## src/rtl/counter_pkg.sv

```systemverilog
// Shared types and constants for the counter load arbiter.
package counter_pkg;

  localparam int unsigned DATA_W_DEF = 8;

  localparam logic [DATA_W_DEF-1:0] CNT_MAX = '1;

  typedef enum logic [1:0] {
    IDLE,
    GRANT,
    LOAD,
    ACK
  } ctrl_state_t;

endpackage

```

## src/rtl/rr_arbiter2.sv

```systemverilog
// Two-requester round-robin winner select with a 1-bit priority pointer.
module rr_arbiter2 (
  input  logic       clock,
  input  logic       reset,
  input  logic [1:0] req,
  input  logic       advance,
  input  logic       served,
  output logic       winner_c
);

  logic ptr;

  // Pointer moves to the requester that was not just served.
  always_ff @(posedge clock) begin
    if (reset) begin
      ptr <= 1'b0;
    end else if (advance) begin
      ptr <= ~served;
    end
  end

  // A lone request always wins; the pointer only breaks ties.
  always_comb begin
    winner_c = 1'b0;
    case (req)
      2'b01:   winner_c = 1'b0;
      2'b10:   winner_c = 1'b1;
      2'b11:   winner_c = ptr;
      default: winner_c = 1'b0;
    endcase
  end

endmodule

```

## src/rtl/counter_load_arbiter.sv

```systemverilog
// Arbitrates two load requesters onto a free-running counter and flags
// natural counter wraps.
module counter_load_arbiter
  import counter_pkg::*;
#(
  parameter int unsigned DATA_W = DATA_W_DEF
) (
  input  logic              clock,
  input  logic              reset,
  input  logic [1:0]        req,
  input  logic [DATA_W-1:0] wdata0,
  input  logic [DATA_W-1:0] wdata1,
  output logic [1:0]        gnt,
  output logic [1:0]        done,
  output logic              cnt_we,
  output logic [DATA_W-1:0] cnt_din,
  input  logic [DATA_W-1:0] cnt_value,
  output logic              wrap_irq,
  output logic              wrap_flag,
  input  logic              wrap_clr
);

  localparam logic [DATA_W-1:0] ALL_ONES = {DATA_W{1'b1}};

  ctrl_state_t       state;
  logic              win_idx;
  logic [DATA_W-1:0] data_q;
  logic              winner_c;
  logic [DATA_W-1:0] prev_value;
  logic              prev_we;

  rr_arbiter2 u_arb (
    .clock    (clock),
    .reset    (reset),
    .req      (req),
    .advance  (state == ACK),
    .served   (win_idx),
    .winner_c (winner_c)
  );

  // Load handshake FSM; every output is registered alongside the state.
  always_ff @(posedge clock) begin
    if (reset) begin
      state   <= IDLE;
      win_idx <= 1'b0;
      data_q  <= '0;
      gnt     <= '0;
      done    <= '0;
      cnt_we  <= 1'b0;
      cnt_din <= '0;
    end else begin
      done    <= '0;
      cnt_we  <= 1'b0;
      cnt_din <= '0;
      case (state)
        IDLE: begin
          gnt <= '0;
          if (|req) begin
            state   <= GRANT;
            win_idx <= winner_c;
            gnt     <= winner_c ? 2'b10 : 2'b01;
            data_q  <= winner_c ? wdata1 : wdata0;
          end
        end
        GRANT: begin
          if (req[win_idx]) begin
            state   <= LOAD;
            cnt_we  <= 1'b1;
            cnt_din <= data_q;
          end else begin
            state <= IDLE;
            gnt   <= '0;
          end
        end
        LOAD: begin
          state         <= ACK;
          done[win_idx] <= 1'b1;
        end
        ACK: begin
          state <= IDLE;
          gnt   <= '0;
        end
        default: begin
          state <= IDLE;
          gnt   <= '0;
        end
      endcase
    end
  end

  // Wrap detect: all-ones followed by zero with no load in between.
  always_ff @(posedge clock) begin
    if (reset) begin
      prev_value <= '0;
      prev_we    <= 1'b0;
      wrap_irq   <= 1'b0;
      wrap_flag  <= 1'b0;
    end else begin
      prev_value <= cnt_value;
      prev_we    <= cnt_we;
      wrap_irq   <= (prev_value == ALL_ONES) && (cnt_value == '0) && !prev_we;
      if (wrap_irq) begin
        wrap_flag <= 1'b1;
      end else if (wrap_clr) begin
        wrap_flag <= 1'b0;
      end
    end
  end

endmodule
```

## config.mk

```make
export PLATFORM = ihp-sg13g2
export DESIGN_NAME = counter_load_arbiter
export DESIGN_NICKNAME = d
export VERILOG_FILES = /design/src/rtl/counter_pkg.sv /design/src/rtl/rr_arbiter2.sv /design/src/rtl/counter_load_arbiter.sv
export SDC_FILE = /design/constraint.sdc
export NUM_CORES = 1
export LEC_CHECK = 0
export BUFFER_PORTS_ARGS = -buffer_cell sg13g2_buf_2
export CAP_MARGIN = 40
export CORE_ASPECT_RATIO = 1.1
export CORE_MARGIN = 18
export CORE_UTILIZATION = 52
export DETAILED_ROUTE_END_ITERATION = 16
export PLACE_DENSITY = 0.78
export SKIP_LAST_GASP = 1
export SYNTH_ARGS = -nofsm -noshare
export SYNTH_HDL_FRONTEND = slang
export SYNTH_HIERARCHICAL = 1
export SYNTH_SLANG_ARGS = --single-unit
```

## constraint.sdc

```tcl
create_clock -name clock -period 1.35 [get_ports clock]
set_clock_uncertainty 0.2 [all_clocks]
set_input_delay 0.135 -clock clock [delete_from_list [all_inputs] [get_ports clock]]
set_output_delay 0.135 -clock clock [all_outputs]
set_load 0.02 [all_outputs]
```

# [Word level (Yosys, flattened, before mapping)]
# Index checks and enable logic that the tools add are counted.
[word_totals] out_inout_bits=15 wordCells=56 register_bits=36 inputBits=29
[op_classes] n_reduce_logical=14 magnitude_cmp=2 muxes=16 bitwise_logic=4 eq_ne=8
[ops] operator="two-way mux 2 bit" n=5
[ops] operator="== test 2 bit, second input constant" n=4
[ops] operator="== test 8 bit, second input constant" n=1
[ops] operator="zero test 8 bit" n=1
[ops] operator="two-way mux 8 bit" n=1
[ops] operator="one-hot mux 2 bit (4 select lines)" n=1
[ops] operator="two-way mux 1 bit" n=6
[ops] operator="one-hot mux 2 bit (3 select lines)" n=1
[ops] operator="OR reduction 2 bit" n=3
[ops] operator="inequality test 2 bit, second input constant" n=2
[ops] operator="inverter 1 bit" n=4
[ops] operator="AND reduction 2 bit" n=2
[ops] operator="logical AND 1 bit" n=3
[ops] operator="nonzero test 3 bit" n=1
[ops] operator="OR reduction 3 bit" n=1
[ops] operator="== test 2 x 1 -> 1 bit, second input constant" n=1
[ops] operator="zero test 2 bit" n=1
[ops] operator="less-than comparator 1 x 2 -> 1 bit, second input constant" n=1
[ops] operator="one-hot mux 1 bit (2 select lines)" n=1
[ops] operator="nonzero test 2 bit" n=1
[ops] operator="demux 1 bit (select 1 bit)" n=1
[ops] operator=">= comparator 1 bit, second input constant" n=1
[ops] operator="zero test 1 bit" n=1

# [Logic depth before layout (Yosys ltp)]
# Gate-level depths: netlist of the first run.
[logic_depth] depth_word=5 depth_mapped=6 depth_no_buf=5

# [Modules after synthesis]
# The synthesis of the first run kept the hierarchy.
[by_module_without_submodules] module="counter_load_arbiter" cells_per_inst=134 area_each_um2=2723.4 instances=1 seq_area_each_um2=1714.6
[by_module_without_submodules] module="rr_arbiter2" cells_per_inst=7 area_each_um2=107.0 instances=1 seq_area_each_um2=49.0

# [Worst setup path after synthesis of the first run]
# No wires, ideal clock.
[synth_timing] path_kind="flip-flop to flip-flop" from="register u_arb.ptr" to="register data_q[0]" arrival_ns=0.727 n_path_buf=1 synth_period_minus_slack_ns=1.052 setup_time_ns=0.126 path_stages_with_launch=7 required_time_ns=1.024 slack_ns=0.298 path_cell_list="dfrbpq_1 > nand2b_1 > and2_1 > buf_4 > mux2_1 > nor3_1 > nor3_1"
[synth_between] elab_chain_cells=2
[synth_rtl] item="from (decl)" line_no="rr_arbiter2.sv:11" text="logic ptr;"
[synth_rtl] item="from (signal assigned)" line_no="rr_arbiter2.sv:18" text="ptr <= ~served;"
[synth_rtl] item="one-hot mux 1 bit (2 select lines)" line_no="rr_arbiter2.sv:25" text="case (req)"
[synth_rtl] item="named net winner_c" line_no="counter_load_arbiter.sv:28" text="logic winner_c;"
[synth_rtl] item="two-way mux 8 bit" line_no="counter_load_arbiter.sv:62" text="data_q <= winner_c ? wdata1 : wdata0;"
[synth_rtl] item="to (signal assigned)" line_no="counter_load_arbiter.sv:62"
[synth_rtl] item="to (decl)" line_no="counter_load_arbiter.sv:27" text="logic [DATA_W-1:0] data_q;"
# The timed path passes the listed nets, and every way through them passes these cells.
# A chain may end at the register's enable or synchronous reset.

# [Worst setup path in the final report of the first run]
[layout_timing] from="register u_arb.ptr" to="register data_q[5]"
# The elaborated chain is that of the path after synthesis.

==> out/metrics.yaml, run 1 <==
status: "finished clean"
synth.most_common_cell: "dfrbpq_1"
syn_area_um2: 2830
dpl.hpwl_um: 3960
ant_nets: 0
cp_max_fo: 8
hold_viol_final: 0
grt.total_usage_pct: 6.32
worstSkewPairLatency_ns: 0.22
synth_seq_cells: 36
crit_path_start_kind: "register"
tns_ns: 0
switching_share_pct: 16.0
row_count: 20
reg2reg_to: "data_q[5]$_SDFFE_PP0P_"
synthMuxAreaShare_pct: 5.83
fill_cells: 248
wl_metal3_um: 1770
place_congestion: 0.508
die_y_um: 113
synth_warnings: 4
pin_count: 44
ctsResizeCount: 0
critPathCaptureType: "register"
insertedDiodeCount: 0
r2r.worst_path.cells: 6
grt_pass1_vias: 1252
place_inst: 220
max_slew_margin_pct: 93.6
synth-simple-area-share_pct: 23.5
routed_via_density: 5.03
finalCritPeriodShare_pct: 91.7
maxCapViolations: 0
synthTopCellsByArea: "dfrbpq_1 62%, nor3_1 5.8%, mux2_1 5.1%"
path_class: "reg -> reg"
topRoutingLayerUsed: "Metal4"
clk_pin_slew_ns: 0.04
hold_path.class: "in -> reg"
antenna_found_initial: 0
cts_buffers: 9
numClockSinks: 36
syn_inst: 141
stdcell_count: 245
drive_gt1_share_pct: 23.7
cts_tree: "built"
power.leakage_nw: 117
reg2reg_from: "u_arb/ptr$_SDFFE_PP0P_"
synth_comb_area_leader: "simple AND/OR/NAND/NOR gates"
p_switching_w: 0.000354
seqPwrFrac_pct: 69.0
powerDensity_nw_per_um2: 583
area_delta_synth_final_pct: 34.0
drv_fanout: 0
max_freq_mhz: 808
synth_area_leader_cell: "dfrbpq_1"
cp.required_ns: 1.25
cts.path.max_buffers: 2
drtPass1Iterations: 4
seq_area_frac_synth_pct: 62.3
postCtsSetupBuffers: 0
num-nets-final: 272
metal2_length_um: 3050
vias: 1233
drcViolationCount: 0
die-area_um2: 12100
synth-xor-area-share_pct: 0
rrSetupSlack_ns: 0.11
synth_compound_area_share_pct: 3.85
grt_pass1_wl_um: 7870
power_frac_clock_pct: 22.5
grt_max_degree: 9
irDropWorstVdd_mv: 2.56
io_buffers: 43
wl_metal4_um: 245
drt_iter0_markers: 55
synth_top_area_share_pct: 62.3
finalSetupViolCount: 0
routed_wl_um: 5070
avgSynthCellArea_um2: 20.1
tap_cells: 0
whs_path_depth: 4
whs_endpoint: "win_idx$_SDFFE_PP0P_"
clockRootBuffer: "buf_4"
tightest_slew_ns: 0.162
finish.utilization_pct: 71.6
wl_per_cell_um: 20.7
synth.top_cells.by_count: "36 x dfrbpq_1, 18 x nor3_1, 12 x nor2b_1, 11 x a21oi_1, 11 x and2_1"
period_needed_ns: 1.24
finalPower_w: 0.00221
htreeDepth: 3
arrival_ns: 1.14
yosysUniqueCellTypes: 26
internal_power_w: 0.00186
start_util_pct: 53.4
fin_area_um2: 3790
report.final.slew_viol_count: 0
die_width_um: 106
core_um2: 5300
dominantRegCellSynth: "dfrbpq_1"
grt_setup_unrepaired: "no"
hp-start: "req[1]"
overflow: 0
placed_area_um2: 3440
power_frac_comb_pct: 8.5
what timing repair did:
action | 4_1_cts | 5_1_grt
endpoints found under the hold margin | 10 | 0
setup endpoints to repair | 0 | 0
hold buffers | 12 | 0
worst max-delay path by stage:
stage / from / end / slack (ns) / depth (start not counted)
after floorplan: u_arb/ptr$_SDFFE_PP0P_ / data_q[0]$_SDFFE_PP0P_ / 0.30 / 6
after global routing: u_arb/ptr$_SDFFE_PP0P_ / data_q[5]$_SDFFE_PP0P_ / 0.04 / 6
after CTS: u_arb/ptr$_SDFFE_PP0P_ / data_q[5]$_SDFFE_PP0P_ / 0.11 / 6
after detailed placement: req[0] / data_q[5]$_SDFFE_PP0P_ / 0.12 / 7
final: u_arb/ptr$_SDFFE_PP0P_ / data_q[5]$_SDFFE_PP0P_ / 0.11 / 6
after global placement: req[0] / data_q[3]$_SDFFE_PP0P_ / 0.17 / 7
flip-flops by register name, indices dropped and copies added, names as in the netlist:
name        flops
cnt_din         8
data_q          8
prev_value      8
done            2
gnt             2
state           2
cnt_we          1
prev_we         1
u_arb/ptr       1
win_idx         1
wrap_flag       1
wrap_irq        1
power groups by stage:
stage | Combinational [W] | Clock [W] | Sequential (W)
final | 0.000189 | 0.000498 | 0.00152
after global routing | 0.000208 | 0.000561 | 0.00153
after CTS | 0.000187 | 0.000509 | 0.00152
after detailed placement | 0.000167 | 0 | 0.00154
after global placement | 0.000162 | 0 | 0.00154
after floorplan | 0.000108 | 0 | 0.00154
metal layers:
layer	track usage, %	vias up
Metal4	0.203	0
Metal5	0	-
Metal3	7.79	46
Metal1	-	679
Metal2	18.7	508
cells by family after synthesis:
| logic type | after synthesis |
|---|---|
| buffers and inverters | 11 |
| other | 2 |
| DFF | 36 |
| and+or+nand+nor | 71 |
| AOI/OAI and AO/OA | 12 |
| muxes | 9 |
through the flow:
stage	hold slack [ns]	setup slack, ns
after floorplan	-0.00867	0.298
after global placement	0.0603	0.171
after detailed placement	0.0628	0.116
after CTS	0.0147	0.105
after global routing	0.0223	0.0354
final	0.0181	0.112
worst max-delay path: stages (launching register included):
cell	delay [ns]
dfrbpq_1	0.19
nand2b_1	0.07
and2_1	0.14
buf_2	0.17
mux2_1	0.19
nor3_1	0.10
nor3_1	0.05
final cells by class:
| type | count | area [µm²] | area share, % |
|---|---|---|---|
| Timing Repair Buffer | 64 | 653 | 17.2 |
| Clock buffer | 9 | 131 | 3.44 |
| Clock inverter | 4 | 21.8 | 0.574 |
| Tie cell | 36 | 261 | 6.89 |
| Sequential cell | 36 | 1760 | 46.5 |
| Inverter | 4 | 21.8 | 0.574 |
| Multi-Input combinational cell | 92 | 940 | 24.8 |
placed cells by master, fill, tap and decap left out, types with 2 or more instances in the layout:
| cell type | synthesis | final |
|---|---|---|
| inv_1 | 4 | 8 |
| nor4_1 | 2 | 2 |
| nand2_1 | 2 | 2 |
| and3_1 | 2 | 2 |
| a21oi_1 | 11 | 11 |
| nand3_1 | 5 | 5 |
| dlygate4sd3_1 | 0 | 12 |
| and2_1 | 11 | 11 |
| buf_2 | 1 | 44 |
| mux2_1 | 8 | 8 |
| nand4_1 | 4 | 4 |
| nor2b_1 | 12 | 12 |
| buf_1 | 2 | 8 |
| nor3_1 | 18 | 18 |
| dfrbpq_1 | 36 | 36 |
| tiehi | 2 | 36 |
| nor2_2 | 2 | 2 |
| buf_4 | 3 | 9 |
| nor2_1 | 7 | 7 |
| or2_1 | 2 | 2 |
Note: power is estimated with default switching activity, not from simulation.
==> run 2: changes to the inputs <==
BUFFER_PORTS_ARGS = default   (was -buffer_cell sg13g2_buf_2)
CORE_UTILIZATION = 55   (was 52)
DONT_BUFFER_PORTS = 1   (was default)
PLACE_DENSITY = 0.72   (was 0.78)
==> run 2 against run 1 <==
First-iteration DRC count increased by 20%. Via count increased by 0.49%. Register-to-register slack got worse by 0.06 ns. Combinational power increased by 7%. Critical path depth decreased by 1. Non-clock buffer count decreased by 15. Design area increased by 2.4%. Critical path type is now in -> reg. Largest cell class unchanged.
==> out/metrics.yaml, run 2 (synthesis results as in run 1) <==
drtPass1Iterations: 4  # unchanged
period_needed_ns: 1.31  # +0.0730 ns
row_count: 19  # -5.0%
path_class: "in -> reg"
htreeDepth: 3  # unchanged
arrival_ns: 1.19  # +0.05 ns
finalCritPeriodShare_pct: 97.1  # +5.4 points
tns_ns: 0  # unchanged
place_ws_ns: 0.132  # +0.0155 ns
wl_metal4_um: 215  # -12%
metal2_length_um: 3460  # +14%
tightest_slew_ns: 0.218  # +0.0559 ns
final_cell_mix: "40 x dlygate4sd3_1, 36 x tiehi, 35 x dfrbpq_1"
whs_path_depth: 3  # -1
area_delta_synth_final_pct: 37.2
drcViolationCount: 0  # unchanged
multi_input_area_um2: 951  # +1.2%
die_width_um: 104  # -1.8%
crit_chain: "dlygate4sd3_1, nor2_1, dlygate4sd3_1, nand4_1, nor3_2"
cp_common_cell: "dlygate4sd3_1"
drt_iter0_markers: 66  # +20%
crit_path_top_delay_cell: "dlygate4sd3_1"
routed_wl_um: 5720  # +13%
grt.total_usage_pct: 7.24  # +0.93 points
place_inst: 175  # -20%
crit_path_start_kind: "input pin"
r2r.worst_path.cells: 5  # -1
path_delay_family: "buffers and inverters"
hold_path.class: "in -> reg"
max_freq_mhz: 763  # -5.6%
grt_pass1_vias: 1212  # -3.2%
insertedDiodeCount: 0  # unchanged
timing.final.ws_setup_ns: 0.0390  # -0.0730 ns
worstSkewPairLatency_ns: 0.22  # about the same
tap_cells: 0  # unchanged
cts_buffers: 9  # unchanged
stdcell_count: 230  # -6.1%
dpl.hpwl_um: 3610  # -8.7%
cp.required_ns: 1.23  # -0.02 ns
cpPeakStageDelay_ns: 0.38  # +0.19 ns
critPathCaptureType: "register"
seq_area_um2: 1770  # +0.10%
vias: 1239  # +0.49%
grt_pass1_wl_um: 8780  # +12%
fill_cells: 200  # -19%
clockRootBuffer: "buf_4"
drive_gt1_share_pct: 8.70  # -15 points
clk_pin_slew_ns: 0.04  # about the same
hold_ws_ns: 0.0319  # +0.0138 ns
die-area_um2: 11600  # -3.7%
report.final.slew_viol_count: 0  # unchanged
status: "finished clean"
maxCapViolations: 0  # unchanged
irDropWorstVdd_mv: 4.24  # +66%
power.leakage_nw: 89.9  # -23%
cts.path.max_buffers: 2  # unchanged
place_congestion: 0.507  # about the same
num-nets-final: 257  # -5.5%
final_common_cell: "dlygate4sd3_1"
wl_per_cell_um: 24.9  # +20%
max_slew_margin_pct: 91.3  # -2.2 points
wl_metal3_um: 2040  # +15%
io_buffers: 0  # -100%
reg_top3: "cnt_din x8, data_q x8, prev_value x8"
powerDensity_nw_per_um2: 574  # -1.4%
ant_nets: 0  # unchanged
crit_buf_inv: 2  # +1
overflow: 0  # unchanged
hold_viol_final: 0  # unchanged
finish.utilization_pct: 79.3  # +7.7 points
numClockSinks: 36  # unchanged
die_y_um: 111  # -1.9%
cp_max_fo: 2  # -6
pin_count: 44  # unchanged
antenna_found_initial: 0  # unchanged
cts_tree: "built"
core_um2: 4900  # -7.6%
start_util_pct: 57.8  # +4.4 points
routed_via_density: 5.39  # +7.0%
drv_fanout: 0  # unchanged
grt_max_degree: 16  # +7
grt_setup_unrepaired: "no"
finalSetupViolCount: 0  # unchanged
crit_cells: 5  # -1
## run 2: final timing paths
| check | start | end | slack, ns |
|---|---|---|---|
| setup / recovery | cnt_value[1] | wrap_irq$_SDFF_PP0_ | 0.04 |
| hold / removal | req[1] | data_q[0]$_SDFFE_PP0P_ | 0.03 |
| setup reg to reg | state[0]$_SDFFE_PP0P_ | u_arb/ptr$_SDFFE_PP0P_ | 0.05 |
| hold reg to reg | data_q[2]$_SDFFE_PP0P_ | cnt_din[2]$_SDFF_PP0_ | 0.07 |
## run 2: layout make-up
cell class	count	share of cell area [%]
repair buffers	49	18.8
clock buffers	9	3.36
tie cells	36	6.73
flip-flops and latches	36	45.5
inverters	4	0.561
multi-input cells	92	24.5
clock inverters	4	0.561
## run 2: repair_timing
item / in CTS / in global routing
endpoints found under the hold margin: 28 / 0
gates resized for setup: 0 / 6
setup buffers: 0 / 0
setup endpoints to repair: 0 / 10
hold buffers: 41 / 0
## run 2: worst register-to-register path: cells and delay by family (launching register included)
kind                   cells  stage delay, ns
DFF                        1            0.22
buffers and inverters      2            0.51
and+or+nand+nor            3            0.25
## run 2: routing by layer
layer,GRT usage [%],part of all wire (%),vias up
Metal5,0,0.087,-
Metal1,-,-,649
Metal4,0,3.8,3
Metal3,8.73,36,50
Metal2,22.0,60,537
## run 2: power by group
part	internal [W]	switching, W	total [W]
logic	0.000117	0.0000850	0.000202
registers	0.00151	0.0000248	0.00153
clock network	0.000253	0.000245	0.000498
total	0.00188	0.000355	0.00223
## run 2: stage by stage
step | total power, W | area (µm²)
final | 0.00223 | 3880
after global routing | 0.00231 | 3880
after CTS | 0.00223 | 3860
after detailed placement | 0.00166 | 3040
after global placement | 0.00166 | 3040
after floorplan | 0.00165 | 3080
==> run 3: changes to the inputs <==
PLACE_DENSITY = 0.73   (was 0.72)
SYNTH_HIERARCHICAL = default   (was 1)
TNS_END_PERCENT = 5   (was default)
==> run 3 against run 2 <==
Core utilization decreased by 1.2 points. Sequential cell count unchanged. Largest cell class unchanged. Design area decreased by 4.3%. Highest routed layer is now Metal4. Cell count decreased by 3.5%. Count of clock-buffer cells in the layout unchanged. Via count decreased by 5.7%. Die area decreased by 2.9%. Critical path depth increased by 2.
==> out/metrics.yaml, run 3 <==
vias: 1168  # -5.7%
synth.top_cells.by_count: "36 x dfrbpq_1, 17 x and2_1, 13 x nor3_1, 11 x nor2_1, 11 x nor2b_1"
synth_area_leader_cell: "dfrbpq_1"
hold_viol_final: 0  # unchanged
clockRootBuffer: "buf_4"
numClockSinks: 36  # unchanged
grt.total_usage_pct: 7.03  # -0.21 points
crit_buf_inv: 3  # +1
hold_path.class: "reg -> reg"
tap_cells: 0  # unchanged
drcViolationCount: 0  # unchanged
reg_top3: "cnt_din x8, data_q x8, prev_value x8"
final_cell_mix: "36 x dfrbpq_1, 36 x tiehi, 36 x dlygate4sd3_1"
fill_cells: 188  # -6.0%
synth_warnings: 1  # -3
wl_per_cell_um: 24.0  # -3.6%
place_ws_ns: 0.228  # +0.0967 ns
period_needed_ns: 1.31  # +0.00357 ns
grt_setup_unrepaired: "no"
die_width_um: 103  # -1.4%
drive_gt1_share_pct: 8.56  # -0.14 points
crit_chain: "dlygate4sd3_1, buf_2, nor2_2, nand2b_1, buf_2, a221oi_1, nor3_1"
cts_tree: "built"
syn_inst: 133  # -5.7%
powerDensity_nw_per_um2: 596  # +3.8%
io_buffers: 0  # unchanged
drv_fanout: 0  # unchanged
drtPass1Iterations: 4  # unchanged
irDropWorstVdd_mv: 4.01  # -5.5%
grt_pass1_vias: 1190  # -1.8%
power.leakage_nw: 93.3  # +3.7%
cpPeakStageDelay_ns: 0.38  # about the same
start_util_pct: 56.9  # -0.88 points
max_freq_mhz: 761  # -0.27%
worstSkewPairLatency_ns: 0.22  # about the same
arrival_ns: 1.18  # about the same
die-area_um2: 11300  # -2.9%
area_delta_synth_final_pct: 37.2  # about the same
dpl.hpwl_um: 3350  # -7.2%
syn_area_um2: 2710  # -4.3%
clk_pin_slew_ns: 0.04  # about the same
synth.most_common_cell: "dfrbpq_1"
seqPwrFrac_pct: 69.1  # +0.5 points
insertedDiodeCount: 0  # unchanged
avgSynthCellArea_um2: 20.4  # +1.5%
grt_max_degree: 21  # +5
drt_iter0_markers: 92  # +39%
tns_ns: 0  # unchanged
internal_power_w: 0.00186  # -0.79%
routed_via_density: 5.26  # -2.3%
power_frac_comb_pct: 8.4  # -0.6 points
yosysUniqueCellTypes: 23  # -12%
crit_path_top_delay_cell: "dlygate4sd3_1"
switching_share_pct: 16.0  # +0.084 points
cts.path.max_buffers: 2  # unchanged
htreeDepth: 3  # unchanged
path_delay_family: "buffers and inverters"
status: "finished clean"
maxCapViolations: 0  # unchanged
die_y_um: 110  # -1.5%
ant_nets: 0  # unchanged
grt_pass1_wl_um: 8260  # -6.0%
tightest_slew_ns: 0.200  # -0.0177 ns
finalCritPeriodShare_pct: 97.4  # +0.26 points
power_frac_clock_pct: 22.5  # +0.2 points
core_um2: 4760  # -2.8%
seq_area_um2: 1760  # -0.10%
cp.required_ns: 1.22  # about the same
overflow: 0  # unchanged
path_class: "in -> reg"
crit_path_start_kind: "input pin"
cp_common_cell: "buf_2"
dominantRegCellSynth: "dfrbpq_1"
routed_wl_um: 5330  # -6.9%
synth_top_area_share_pct: 65.1  # +2.8 points
seq_area_frac_synth_pct: 65.1  # +2.8 points
finalSetupViolCount: 0  # unchanged
critPathCaptureType: "register"
cts_buffers: 9  # unchanged
synthTopCellsByArea: "dfrbpq_1 65%, and2_1 5.7%, nor3_1 4.4%"
place_congestion: 0.507  # unchanged
synth_seq_cells: 36  # unchanged
pin_count: 44  # unchanged
max_slew_margin_pct: 92.0  # +0.71 points
p_switching_w: 0.000354  # -0.17%
multi_input_area_um2: 856  # -9.9%
num-nets-final: 249  # -3.1%
report.final.slew_viol_count: 0  # unchanged
timing.final.ws_setup_ns: 0.0355  # -0.00357 ns
row_count: 19  # unchanged
antenna_found_initial: 0  # unchanged
cp_max_fo: 8  # +6
-- run 3: kinds of logic (layout without fill, tap and decap cells) --
logic type / count (synthesis) / after routing / share of synthesized area [%]
compound gates: 16 / 16 / 6.97
buf+inv: 8 / 62 / 3.15
flops: 36 / 36 / 65.1
mux: 1 / 1 / 0.670
other cells: 1 / 36 / 0.268
simple gates: 71 / 71 / 23.8
-- run 3: worst min-delay path: cells and delay by family, from the launching register on --
family	cells	cell delay [ns]
and+or+nand+nor	2	0.06
DFF	1	0.17
-- run 3: metal layers --
metal   part of all wire [%]  wire length, µm  GRT usage, %
Metal2                    63             3340          21.6
Metal3                    34             1800          8.39
Metal4                   3.5              187             0
Metal5                     0                0             0
-- run 3: final timing paths --
check                           endpoint  slack [ns]                startpoint  cells after the start
setup reg to reg      done[0]$_SDFF_PP0_        0.14     state[1]$_SDFFE_PP0P_                      3
hold / removal       wrap_irq$_SDFF_PP0_        0.07  prev_value[6]$_SDFF_PP0_                      2
hold reg to reg      wrap_irq$_SDFF_PP0_        0.07  prev_value[6]$_SDFF_PP0_                      2
setup / recovery  data_q[1]$_SDFFE_PP0P_        0.04                    req[1]                      7
-- run 3: cell type report --
class,count,share of cell area (%)
repair buffers,46,17.9
inverters,3,0.439
clock buffers,9,3.52
flip-flops and latches,36,47.5
tie cells,36,7.03
multi-input cells,88,23.0
clock inverters,4,0.586
-- run 3: repair_timing --
item                                   4_1_cts  5_1_grt
setup buffers                                0        0
endpoints found under the hold margin       28        0
gates resized for setup                      0        4
setup endpoints to repair                    0       16
hold buffers                                36        0
-- run 3: power groups by stage --
stage	registers [W]	logic (W)	clock network, W
floorplan	0.00154	0.0000948	0
global placement	0.00155	0.0000973	0
detailed placement	0.00155	0.0000999	0
CTS	0.00153	0.000171	0.000512
global route	0.00153	0.000205	0.000545
finish	0.00153	0.000186	0.000497
-- run 3: stage by stage --
step | util (%) | hold slack [ns] | cell area, µm² | power, W | std cells
after global routing | 78.1 | 0.0866 | 3720 | 0.00229 | 222
final | 78.1 | 0.0725 | 3720 | 0.00221 | 222
after global placement | 61.6 | -0.00388 | 2930 | 0.00164 | 168
after floorplan | - | -0.00528 | 2960 | 0.00164 | 168
after CTS | 77.2 | 0.0748 | 3670 | 0.00221 | 217
after detailed placement | 61.6 | -0.00217 | 2930 | 0.00165 | 168
